$ cat config.mk
export PLATFORM = ihp-sg13g2
export DESIGN_NAME = bid_cmd_sequencer
export DESIGN_NICKNAME = d
export VERILOG_FILES = /design/src/rtl/bids22_pkg.sv /design/src/rtl/bid_cmd_fifo.sv /design/src/rtl/bid_cmd_sequencer.sv
export SDC_FILE = /design/constraint.sdc
export NUM_CORES = 1
export LEC_CHECK = 0
export BUFFER_PORTS_ARGS = -buffer_cell sg13g2_buf_2
export CAP_MARGIN = 20
export CORE_ASPECT_RATIO = 0.7
export CORE_MARGIN = 24
export CORE_UTILIZATION = 50
export DETAILED_ROUTE_END_ITERATION = 10
export GPL_ROUTABILITY_DRIVEN = 0
export PLACE_DENSITY_LB_ADDON = 0.15
export SLEW_MARGIN = 10
export SYNTH_ARGS = -nofsm -noshare
export SYNTH_HDL_FRONTEND = slang
export SYNTH_HIERARCHICAL = 1
export SYNTH_SLANG_ARGS = --single-unit
$ cat constraint.sdc
create_clock -name clk -period 1.6 [get_ports clk]
set_input_delay 0.16 -clock clk [delete_from_list [all_inputs] [get_ports clk]]
set_output_delay 0.16 -clock clk [all_outputs]
set_load 0.005 [all_outputs]
$ cat src/rtl/bids22_pkg.sv
// Shared types for the bids22 auction controller and its host command sequencer.
package bids22_pkg;

    typedef enum logic [3:0] {
        NoOp       = 4'd0,
        Unlock     = 4'd1,
        Lock       = 4'd2,
        LoadX      = 4'd3,
        LoadY      = 4'd4,
        LoadZ      = 4'd5,
        SetXYZmask = 4'd6,
        SetTimer   = 4'd7,
        BidCharge  = 4'd8
    } opcode_t;

    typedef logic [1:0] err_t;
    localparam err_t ErrOk = 2'b00;

    typedef enum logic [2:0] {
        IDLE,
        ISSUE,
        RESP,
        ROUND,
        ERRHALT
    } seq_state_t;

    typedef struct packed {
        logic        round;
        logic [3:0]  op;
        logic [31:0] data;
    } cmd_t;

    localparam int unsigned CmdWidth = $bits(cmd_t);

    // A zero-length round still holds C_start for one cycle.
    function automatic logic [15:0] round_len(input logic [15:0] dur);
        return (dur == 16'd0) ? 16'd1 : dur;
    endfunction

endpackage

$ cat src/rtl/bid_cmd_fifo.sv
// Synchronous FIFO with wrap-bit pointers; read data is the current head entry.
module bid_cmd_fifo #(
    parameter int unsigned DEPTH = 4,
    parameter int unsigned WIDTH = 37
) (
    input  logic             clk,
    input  logic             reset_n,
    input  logic             push,
    input  logic [WIDTH-1:0] wdata,
    input  logic             pop,
    output logic [WIDTH-1:0] rdata,
    output logic             full,
    output logic             empty
);

    localparam int unsigned AW = $clog2(DEPTH);
    localparam logic [AW:0] PtrOne = {{AW{1'b0}}, 1'b1};

    logic [AW:0]      wr_ptr_q;
    logic [AW:0]      rd_ptr_q;
    logic [WIDTH-1:0] mem [DEPTH];
    logic             do_push;
    logic             do_pop;

    assign full    = (wr_ptr_q[AW] != rd_ptr_q[AW]) && (wr_ptr_q[AW-1:0] == rd_ptr_q[AW-1:0]);
    assign empty   = (wr_ptr_q == rd_ptr_q);
    assign do_push = push && !full;
    assign do_pop  = pop && !empty;
    assign rdata   = mem[rd_ptr_q[AW-1:0]];

    always_ff @(posedge clk or negedge reset_n) begin
        if (!reset_n) begin
            wr_ptr_q <= '0;
            rd_ptr_q <= '0;
        end else begin
            if (do_push) wr_ptr_q <= wr_ptr_q + PtrOne;
            if (do_pop)  rd_ptr_q <= rd_ptr_q + PtrOne;
        end
    end

    always_ff @(posedge clk) begin
        if (do_push) mem[wr_ptr_q[AW-1:0]] <= wdata;
    end

endmodule

$ cat src/rtl/bid_cmd_sequencer.sv
// Host command front end for bids22: buffers commands, strobes opcodes, runs timed rounds,
// and tracks error responses.
module bid_cmd_sequencer
    import bids22_pkg::*;
#(
    parameter int unsigned DEPTH       = 4,
    parameter bit          HALT_ON_ERR = 1'b1
) (
    input  logic        clk,
    input  logic        reset_n,
    input  logic        cmd_valid,
    output logic        cmd_ready,
    input  logic        cmd_round,
    input  logic [3:0]  cmd_op,
    input  logic [31:0] cmd_data,
    input  logic        clear_err,
    output logic [3:0]  C_op,
    output logic [31:0] C_data,
    output logic        C_start,
    input  logic [1:0]  err,
    input  logic        roundOver,
    output logic        busy,
    output logic [1:0]  status_err,
    output logic [7:0]  err_count,
    output logic [15:0] cmd_count
);

    cmd_t       push_cmd;
    cmd_t       head_cmd;
    logic       fifo_full;
    logic       fifo_empty;
    logic       pop;

    seq_state_t  state_q, state_d;
    logic [3:0]  hold_op_q, hold_op_d;
    logic [31:0] hold_data_q, hold_data_d;
    logic [15:0] cnt_q, cnt_d;
    logic [3:0]  c_op_q, c_op_d;
    logic [31:0] c_data_q, c_data_d;
    logic        c_start_q, c_start_d;
    err_t        status_q, status_d;
    logic [7:0]  err_cnt_q, err_cnt_d;
    logic [15:0] cmd_cnt_q, cmd_cnt_d;

    assign push_cmd = {cmd_round, cmd_op, cmd_data};

    bid_cmd_fifo #(
        .DEPTH (DEPTH),
        .WIDTH (CmdWidth)
    ) u_fifo (
        .clk     (clk),
        .reset_n (reset_n),
        .push    (cmd_valid),
        .wdata   (push_cmd),
        .pop     (pop),
        .rdata   (head_cmd),
        .full    (fifo_full),
        .empty   (fifo_empty)
    );

    always_comb begin
        state_d     = state_q;
        hold_op_d   = hold_op_q;
        hold_data_d = hold_data_q;
        cnt_d       = cnt_q;
        c_op_d      = NoOp;
        c_data_d    = '0;
        c_start_d   = 1'b0;
        status_d    = status_q;
        err_cnt_d   = err_cnt_q;
        cmd_cnt_d   = cmd_cnt_q;
        pop         = 1'b0;

        case (state_q)
            IDLE: begin
                if (!fifo_empty) begin
                    pop         = 1'b1;
                    hold_op_d   = head_cmd.op;
                    hold_data_d = head_cmd.data;
                    if (head_cmd.round) begin
                        // C_start is registered, so it rises on the same edge as the pop.
                        c_start_d = 1'b1;
                        cnt_d     = round_len(head_cmd.data[15:0]);
                        state_d   = ROUND;
                    end else begin
                        state_d = ISSUE;
                    end
                end
            end
            ISSUE: begin
                c_op_d   = hold_op_q;
                c_data_d = hold_data_q;
                state_d  = RESP;
            end
            RESP: begin
                cmd_cnt_d = cmd_cnt_q + 16'd1;
                if (err != ErrOk) begin
                    status_d = err;
                    if (err_cnt_q != 8'hFF) err_cnt_d = err_cnt_q + 8'd1;
                    state_d = HALT_ON_ERR ? ERRHALT : IDLE;
                end else begin
                    state_d = IDLE;
                end
            end
            ROUND: begin
                if (roundOver || (cnt_q == 16'd1)) begin
                    cmd_cnt_d = cmd_cnt_q + 16'd1;
                    state_d   = IDLE;
                end else begin
                    c_start_d = 1'b1;
                    cnt_d     = cnt_q - 16'd1;
                end
            end
            ERRHALT: begin
                if (clear_err) state_d = IDLE;
            end
            default: state_d = IDLE;
        endcase
    end

    always_ff @(posedge clk or negedge reset_n) begin
        if (!reset_n) begin
            state_q     <= IDLE;
            hold_op_q   <= '0;
            hold_data_q <= '0;
            cnt_q       <= '0;
            c_op_q      <= NoOp;
            c_data_q    <= '0;
            c_start_q   <= 1'b0;
            status_q    <= ErrOk;
            err_cnt_q   <= '0;
            cmd_cnt_q   <= '0;
        end else begin
            state_q     <= state_d;
            hold_op_q   <= hold_op_d;
            hold_data_q <= hold_data_d;
            cnt_q       <= cnt_d;
            c_op_q      <= c_op_d;
            c_data_q    <= c_data_d;
            c_start_q   <= c_start_d;
            status_q    <= status_d;
            err_cnt_q   <= err_cnt_d;
            cmd_cnt_q   <= cmd_cnt_d;
        end
    end

    assign cmd_ready  = !fifo_full;
    assign C_op       = c_op_q;
    assign C_data     = c_data_q;
    assign C_start    = c_start_q;
    assign busy       = (state_q != IDLE) || !fifo_empty;
    assign status_err = status_q;
    assign err_count  = err_cnt_q;
    assign cmd_count  = cmd_cnt_q;

endmodule

### Word level (Yosys, flattened, before mapping)

Memories as Yosys holds them, arrays and structs flattened.
Index checks and enable logic that the tools add are counted.

| cells by class | value |
|---|---|
| add/sub/neg operators | 5 |
| eq/ne operators | 14 |
| muxes and demuxes | 23 |
| bitwise operators | 1 |
| reductions and logical operators | 19 |

Operators with widths:

| cell | number |
|---|---|
| $mux W16 | 5 |
| $pmux W16 S2 | 2 |
| $mux W32 | 1 |
| $add A16 B1 Y16 const B | 1 |
| $eq A16 B1 Y1 const B | 1 |
| $logic_not A16 Y1 | 1 |
| $sub A16 B1 Y16 const B | 1 |
| $pmux W3 S5 | 1 |
| $mux W3 | 4 |
| $ne A2 B2 Y1 const B | 5 |
| $add A8 B1 Y8 const B | 1 |
| $ne A8 B8 Y1 const B | 1 |
| $mux W1 | 7 |
| $add A3 B1 Y3 const B | 2 |
| $eq A3 B2 Y1 const B | 2 |
| $reduce_and A2 Y1 | 3 |
| $reduce_and A3 Y1 | 2 |
| $reduce_bool A2 Y1 | 3 |
| $mux W4 | 1 |
| $reduce_and A4 Y1 | 1 |
| $eq A3 B1 Y1 const B | 1 |
| $eq A3 B3 Y1 | 1 |
| $eq A3 B3 Y1 const B | 1 |
| $logic_and A1 B1 Y1 | 3 |
| 9 further kinds | 11 |

| word-level totals | value |
|---|---|
| flip-flop bits (word level) | 124 |
| bits in writable memories | 148 |
| bits of input ports | 44 |
| output and inout bits | 65 |
| logic and storage cells | 75 |
| memories | 1 |

Memories:

| name | words | bits a word | rd ports | clocked after memory_dff | wr ports | RTL line | source |
|---|---|---|---|---|---|---|---|
| u_fifo.mem | 4 | 37 | 1 | 0 | 1 | bid_cmd_fifo.sv:21 | `logic [WIDTH-1:0] mem [DEPTH];` |

### Depth between registers and ports, before layout

Gate-level depths: netlist of run 1.

| depth | value |
|---|---|
| word-level depth | 6 |
| depth in mapped cells | 10 |
| gate-level depth less buffers | 7 |

### Cells and area by module

Netlist of run 1, hierarchy kept.

Modules (own cells, without submodules):

| module | times used | cells each | area an instance (um^2) | sequential area each (um^2) |
|---|---|---|---|---|
| bid_cmd_fifo | 1 | 398 | 12396.0 | 7544.3 |
| bid_cmd_sequencer | 1 | 432 | 9164.0 | 5780.7 |

### Worst setup path after synthesis of run 1

Ideal clock, no wire load.

| timing | value |
|---|---|
| kind | reg-to-reg |
| from | reg u_fifo.rd_ptr_q[1] |
| to | reg cnt_q[0] |
| library setup time | 0.130 ns |
| arrival time | 1.277 ns |
| required time | 1.470 ns |
| path slack | 0.193 ns |
| cell stages (with the launch flop) | 9 |
| path buffers | 3 |
| clock period less this slack | 1.407 ns |
| path through | dfrbpq_1 -> buf_1 -> buf_2 -> buf_1 -> mux4_1 -> nor4_1 -> and4_1 -> nor4_1 -> nor3_1 |

RTL lines:

| item | RTL line | source |
|---|---|---|
| start, declared | bid_cmd_fifo.sv:20 | `logic [AW:0] rd_ptr_q;` |
| start signal, assigned | bid_cmd_fifo.sv:37 | `if (do_pop) rd_ptr_q <= rd_ptr_q + PtrOne;` |
| end signal, assigned | bid_cmd_sequencer.sv:137 | `cnt_q <= cnt_d;` |
| end, declared | bid_cmd_sequencer.sv:37 | `logic [15:0] cnt_q, cnt_d;` |

==> results by group, run 1 <==
Power
  – Power density over the cells: roughly 1100 nW/um^2
  – Total power: about 0.028 W
  – Leak: about 1200 nW
  – Worst vdd ir: roughly 0.0076 V

Placement
  – Setup Slack @ Placement: between 0.1 and 0.15 ns
  – Port Buffers: approximately 110
  – Hpwl dp: between 20,000 and 30,000 um

Clocking
  – Worst skew pair latency: around 0.3 ns
  – H-tree depth: 3
  – Total CTS buffers: 43
  – CTS max path bufs: 3
  – CTS sink cnt: between 200 and 300
  – CTS tree: done
  – Clock slew seen by the registers of the worst setup and hold paths: ~0.030 ns
  – CTS root buf: buf_8

Floorplanning
  – Die Y: between 200 and 250 um
  – # IOs: 109
  – Core Box Area: ~42,000 um^2
  – FP Rows: 45
  – Initial Util: 51.1%
  – Well Taps: 0
  – Die Area: between 60,000 and 70,000 um^2
  – Die W: between 200 and 300 um

Synthesis
  – Predominant post-synthesis flop cell: dfrbpq_1
  – Count of cell types in the netlist: 36
  – Post-synthesis instance area: 21,600 um^2
  – Top post-synthesis cells by area: dfrbpq_1, mux2_1, mux4_1
  – Top-area cell type share of the netlist area: between 60 and 70%
  – Count leader, synth: dfrbpq_1
  – Top cell type by total area after synthesis: dfrbpq_1
  – Warnings from Yosys: 4
  – Syn avg cell area: around 26 um^2
  – #FFs+latches synth: between 200 and 300
  – Register area share after synthesis: 61.8%
  – Commonest cells in the netlist: dfrbpq_1, mux2_1, and2_1
  – Cells after Synth: 830

Timing
  – Final Setup Violations: 0
  – Max-slew violation count: 0
  – RSZ-0062 raised after global routing: no
  – Minimum clock period: ~1.5 ns
  – Setup TNS: 0 ns
  – Clock skew: ~0.0095 ns
  – Fin Hold WS: 0.0542 ns
  – Worst-margin pin slew: approximately 0.3 ns
  – Max-fanout violation count: 0
  – Rel. slew slack: 87.8%
  – Worst setup margin: about 0.12 ns
  – Crit share post-route: about 93%
  – Final hold violation count: 0
  – Fmax: 674 MHz

Critical path
  – Critical Path Sink: cnt_q[0]$_DFFE_PN0P_
  – Crit. End Element: flop
  – Worst flop-to-flop path startpoint: u_fifo/rd_ptr_q[0]$_DFFE_PN0P_
  – Critical Path Start: u_fifo/rd_ptr_q[0]$_DFFE_PN0P_
  – Crit start category: flop
  – R2r endpoint: cnt_q[0]$_DFFE_PN0P_
  – Worst R2R Path Depth: 7
  – Reg2reg setup slack: about 0.12 ns
  – WS Path Type: reg -> reg
  – Critical Path RT: ~1.8 ns
  – Largest fanout on the critical path: 8
  – Worst path arrival time: roughly 1.7 ns

Detailed routing
  – DRC: 0
  – WL Metal4: between 200 and 300 um
  – Detailed-router iteration count before antenna repair: 4
  – Metal3 WL: between 15,000 and 20,000 um
  – DRT iter0 DRCs: approximately 270
  – Drt wl/cell: 30.7 um
  – Vias: 7,043
  – Post-Route WL: approximately 37,000 um
  – Post-route Metal2 wirelength: approximately 18,000 um
  – ANT nets after route: 0
  – Via-per-instance ratio: approximately 5.9
  – DR top layer: Metal5

Global routing
  – Global-route wire length before repair: ~56,000 um
  – Initial antenna violation count: 0
  – Remaining Overflow, GRT: 0
  – Largest net degree at the start of global routing: 9
  – Global-route usage over all layers: a little over 7%
  – Vias in the first global route: between 7,000 and 8,000

Flow run
  – Max-cap violations: 0

Final layout
  – Share of layout cells above drive strength 1: around 17%
  – Antenna cells: 0
  – Nets: ~1,200
  – Area Overhead vs Synth: 20.4%

Hold path
  – Hold WC Path Type: in -> reg

Run status
  – Run status: complete, no violations
layout make-up:
class / count / area [um^2]
Clock buffer: 49 / 2030
Multi-Input combinational cell: 486 / 7470
Timing Repair Buffer: 216 / 1950
Fill cell: 1951 / 16300
Sequential cell: 272 / 13300
Tie cell: 148 / 1070
Inverter: 22 / 120
power by group:
group	internal [W]	switching, W
logic	0.00437	0.00304
registers	0.0136	0.00115
clock network	0.00403	0.00200
total	0.0220	0.00618
worst min path at each step:
stage	depth (start not counted)	from	endpoint	slack, ns
2_1_floorplan	1	hold_data_q[0]$_DFFE_PN0P_	C_data[0]$_DFF_PN0_	0.25
3_3_place_gp	1	hold_op_q[0]$_DFFE_PN0P_	C_op[0]$_DFF_PN0_	0.27
3_5_place_dp	1	hold_data_q[6]$_DFFE_PN0P_	C_data[6]$_DFF_PN0_	0.26
4_1_cts	2	err[0]	status_err[0]$_DFFE_PN0P_	0.03
5_1_grt	2	err[1]	status_err[1]$_DFFE_PN0P_	0.02
6_report	2	err[1]	status_err[1]$_DFFE_PN0P_	0.05
cells by family after synthesis:
group | Yosys count | share of synthesized area (%)
other | 1 | 0.0337
XOR/XNOR | 29 | 1.95
buffers and inverters | 71 | 3.53
AND/OR/NAND/NOR | 159 | 6.98
AO/OA/AOI/OAI | 75 | 3.51
flip-flops | 272 | 61.8
multiplexers | 223 | 22.2
placed cells by master (no fill, tap or decap), drive strengths merged:
cell and count:
dfrbpq 272, buf 265, mux2 186, tiehi 148, and2 40, mux4 37
o21ai 32, nand2 23, inv 22, nand3 19, a21oi 18, xnor2 17
nor3 16, a22oi 15, nor2 15, xor2 12, nand4 10, a21o 10
nor4 9, nor2b 6, or2 5, nand2b 5, or4 4, or3 4
nand3b 2, and4 1
layer usage:
metal | global-route usage (%) | up-vias
Metal3 | 13.5 | 37
Metal2 | 15.7 | 3195
Metal1 | - | 3809
Metal4 | 0.0332 | 2
Metal5 | 0 | -
timing repair:
action | CTS | global route
endpoints found under the hold margin | 0 | 0
hold buffers | 0 | 0
resized for setup | 0 | 1
setup endpoints to repair | 0 | 8
setup buffers | 0 | 0
per-stage QoR:
stage	utilization (%)	instance area (um^2)	cells
after floorplan	-	22600	977
after global placement	56.7	23900	1144
after detailed placement	56.7	23900	1144
after CTS	61.5	26000	1193
after global routing	61.5	26000	1193
final	61.5	26000	1193
sequential cells by signal (all words and copies together) (netlist names):
register and cells:
cnt_q 16, hold_data_q 32, u_fifo/rd_ptr_q 3, C_op 4
C_start 1, state_q 3, u_fifo/mem 148, u_fifo/wr_ptr_q 3
C_data 32, hold_op_q 4, err_count 8, status_err 2
cmd_count 16
worst max-delay path, stage by stage (launching register included):
cell      delay [ns]
dfrbpq_1        0.23
buf_8           0.13
buf_2           0.13
mux4_1          0.28
nor3_1          0.23
and4_1          0.23
nor4_1          0.05
nor3_1          0.08
(Power assumes the default switching activity.)
==> run 2: changes to the inputs <==
--- a/config.mk
+++ b/config.mk
@@ -10,8 +10,10 @@
 export CORE_ASPECT_RATIO = 0.7
 export CORE_MARGIN = 24
 export CORE_UTILIZATION = 50
+export CTS_BUF_LIST = sg13g2_buf_2 sg13g2_buf_4 sg13g2_buf_8
 export DETAILED_ROUTE_END_ITERATION = 10
 export GPL_ROUTABILITY_DRIVEN = 0
+export GPL_TIMING_DRIVEN = 0
 export PLACE_DENSITY_LB_ADDON = 0.15
 export SLEW_MARGIN = 10
 export SYNTH_ARGS = -nofsm -noshare
==> run 2 against run 1 <==
Count of clock-buffer cells in the layout did not move. Register-to-register slack worse by 0.04 ns. Clock power shrank 35%. Final area shrank 0.99%. Combinational power up 12%. Largest cell class unchanged. Largest power group unchanged. Highest routed layer is now Metal4.
==> results by group, run 2 (synthesis gave the netlist of run 1 again) <==
Run status
  – Run status: complete, no violations (unchanged)

Final layout
  – Max reg flops: 148 (unchanged)
  – Design Area, Final: 25,700 um^2 (was 26,000 um^2)
  – Share of layout cells above drive strength 1: 19.8% (was 16.9%)
  – Most common cell after layout, fill and taps aside: dfrbpq_1 (unchanged)
  – Antenna cells: 0 (unchanged)
  – Fill count: 2,046 (was 1,951)
  – Highest-count cells in the layout ignoring fill and taps: dfrbpq_1, mux2_1, tiehi, buf_2, buf_8 (was dfrbpq_1, mux2_1, tiehi, buf_2, buf_1)
  – Area Overhead vs Synth: 19.2% (was 20.4%)
  – Nets: 1,256 (was 1,233)

Critical path
  – Critical Path RT: 1.75 ns (was 1.77 ns)
  – Critical path's slowest cell: mux4_1 (unchanged)
  – Critical path's top delay family: simple AND/OR/NAND/NOR gates (unchanged)
  – CP most frequent cell: buf_4 (was nor3_1)
  – Cell breakdown of the critical path: buf_1 > buf_4 > buf_4 > buf_16 > mux4_1 > nor4_2 > and4_1 > nor4_1 > nor3_1 (was buf_8 > buf_2 > mux4_1 > nor3_1 > and4_1 > nor4_1 > nor3_1)
  – Slowest stage delay, CP: 0.30 ns (was 0.28 ns)
  – WS Path Type: reg -> reg (unchanged)
  – Crit start category: flop (unchanged)
  – Worst flop-to-flop path startpoint: u_fifo/rd_ptr_q[0]$_DFFE_PN0P_ (unchanged)
  – Critical path buffers and inverters: 4 (was 2)
  – Crit. End Element: flop (unchanged)
  – Critical Path Start: u_fifo/rd_ptr_q[0]$_DFFE_PN0P_ (unchanged)
  – Largest fanout on the critical path: 8 (unchanged)
  – Worst path arrival time: 1.68 ns (was 1.66 ns)

Floorplanning
  – FP Rows: 45 (unchanged)
  – # IOs: 109 (unchanged)
  – Die Y: 222 um (unchanged)
  – Well Taps: 0 (unchanged)
  – Core Box Area: 42,200 um^2 (unchanged)
  – Die W: 296 um (unchanged)
  – Initial Util: 51.1% (unchanged)
  – Die Area: 65,700 um^2 (unchanged)

Power
  – Leak: 1210 nW (was 1220 nW)
  – Clock Power Share: 14.5% (was 21.4%)
  – Flop pwr share: 54.6% (was 52.3%)
  – Combinational Power Share: 30.8% (was 26.3%)
  – Sw power: 0.00614 W (was 0.00618 W)
  – Worst vdd ir: 0.0113 V (was 0.00765 V)
  – Int Pwr: 0.0208 W (was 0.0220 W)
  – Power density over the cells: 1050 nW/um^2 (was 1090 nW/um^2)
  – Switching part of the total power: 22.8% (was 21.9%)

Detailed routing
  – Vias: 7,242 (was 7,043)
  – DRT iter0 DRCs: 201 (was 271)
  – ANT nets after route: 0 (unchanged)
  – Drt wl/cell: 31.7 um (was 30.7 um)
  – Post-Route WL: 38,500 um (was 36,600 um)
  – Detailed-router iteration count before antenna repair: 4 (unchanged)
  – WL Metal4: 483 um (was 262 um)
  – Metal3 WL: 18,800 um (was 18,600 um)
  – Post-route Metal2 wirelength: 19,200 um (was 17,800 um)
  – Via-per-instance ratio: 5.96 (was 5.90)
  – DRC: 0 (unchanged)

Clocking
  – CTS root buf: buf_8 (unchanged)
  – CTS sink cnt: 272 (unchanged)
  – CTS max path bufs: 3 (unchanged)
  – H-tree depth: 3 (unchanged)
  – Clock slew seen by the registers of the worst setup and hold paths: 0.03 ns (about the same)
  – Total CTS buffers: 43 (unchanged)
  – CTS tree: done (unchanged)
  – Worst skew pair latency: 0.28 ns (was 0.30 ns)

Timing
  – RSZ-0062 raised after global routing: yes (was no)
  – Worst-margin pin slew: 0.536 ns (was 0.305 ns)
  – Setup TNS: 0 ns (unchanged)
  – Final hold violation count: 0 (unchanged)
  – Clock skew: 0.00685 ns (was 0.00950 ns)
  – Final Setup Violations: 0 (unchanged)
  – Fmax: 655 MHz (was 674 MHz)
  – Max-slew violation count: 0 (unchanged)
  – Max-fanout violation count: 0 (unchanged)
  – Minimum clock period: 1.53 ns (was 1.48 ns)
  – Crit share post-route: 95.4% (was 92.7%)
  – Rel. slew slack: 78.6% (was 87.8%)

Global routing
  – Vias in the first global route: 8,077 (was 7,965)
  – Global-route wire length before repair: 58,400 um (was 56,000 um)
  – Global-route usage over all layers: 7.65% (was 7.26%)
  – Initial antenna violation count: 0 (unchanged)
  – Largest net degree at the start of global routing: 9 (unchanged)
  – Remaining Overflow, GRT: 0 (unchanged)

Placement
  – Placed cell areas: 24,100 um^2 (was 23,900 um^2)
  – Port Buffers: 108 (unchanged)
  – Hpwl dp: 29,100 um (was 27,300 um)

Hold path
  – Hold WC Path Type: in -> reg (unchanged)
  – Critical hold path startpoint: err[0] (was err[1])

Flow run
  – Max-cap violations: 0 (unchanged)
==> run 2: cell count changes in the layout (fill, tap and decap cells not counted), sizes merged <==
cell,before,now
buf,265,288
==> run 2: final timing paths <==
check	end	slack, ns	cells past startpoint
min in group asynchronous	hold_data_q[17]$_DFFE_PN0P_	0.29	2
worst min register to register	C_op[1]$_DFF_PN0_	0.27	1
max in group asynchronous	err_count[0]$_DFFE_PN0P_	0.56	5
worst max register to register	cnt_q[0]$_DFFE_PN0P_	0.07	9
worst max-delay path	cnt_q[0]$_DFFE_PN0P_	0.07	9
worst min-delay path	status_err[0]$_DFFE_PN0P_	0.09	2
==> run 2: power groups by stage <==
stage	Sequential, W	Combinational, W	Clock [W]
after floorplan	0.0144	0.00568	0
after global placement	0.0148	0.00733	0
after detailed placement	0.0148	0.00776	0
after CTS	0.0147	0.00814	0.00397
after global routing	0.0150	0.00897	0.00420
final	0.0147	0.00829	0.00391
==> run 2: per-stage QoR <==
step,setup WS [ns],utilization [%],instances,hold WS (ns),total power (W)
4_1_cts,0.00289,60.4,1207,0.0644,0.0268
3_5_place_dp,-0.692,57.0,1150,0.262,0.0226
6_report,0.0744,60.9,1216,0.0898,0.0269
2_1_floorplan,0.193,-,977,0.254,0.0201
5_1_grt,-0.0266,60.9,1216,0.0608,0.0281
3_3_place_gp,-0.440,55.9,1085,0.262,0.0221
==> run 2: layout make-up <==
cell class              count  area, um^2  area share (%)
tie cells                 148        1070            4.18
flip-flops and latches    272       13300            51.8
repair buffers            192        1840            7.17
multi-input cells         486        7520            29.2
clock buffers              49        1160            4.50
inverters                  22         122           0.473
plain buffers              47         664            2.58
==> run 2: metal layers <==
metal / GRT usage (%) / part of all wire, % / up-vias
Metal1: - / - / 3881
Metal5: 0 / 0 / -
Metal4: 0 / 1.3 / 0
Metal3: 13.9 / 49 / 81
Metal2: 17.0 / 50 / 3280
==> run 2: worst reg2reg max path, delay by kind of cell, from the launching register on <==
kind          cells  stage delay (ns)
mux               1             0.30
simple gates      4             0.50
buf+inv           4             0.43
flops             1             0.17
==> run 2: timing repair <==
| item | in CTS | in global routing |
|---|---|---|
| gates cloned | 0 | 0 |
| resized for setup | 55 | 20 |
| pin swaps | 3 | 7 |
| setup buffers | 9 | 10 |
| hold buffers | 0 | 0 |
| setup endpoints to repair | 142 | 101 |
| hold endpoints to repair | 0 | 0 |
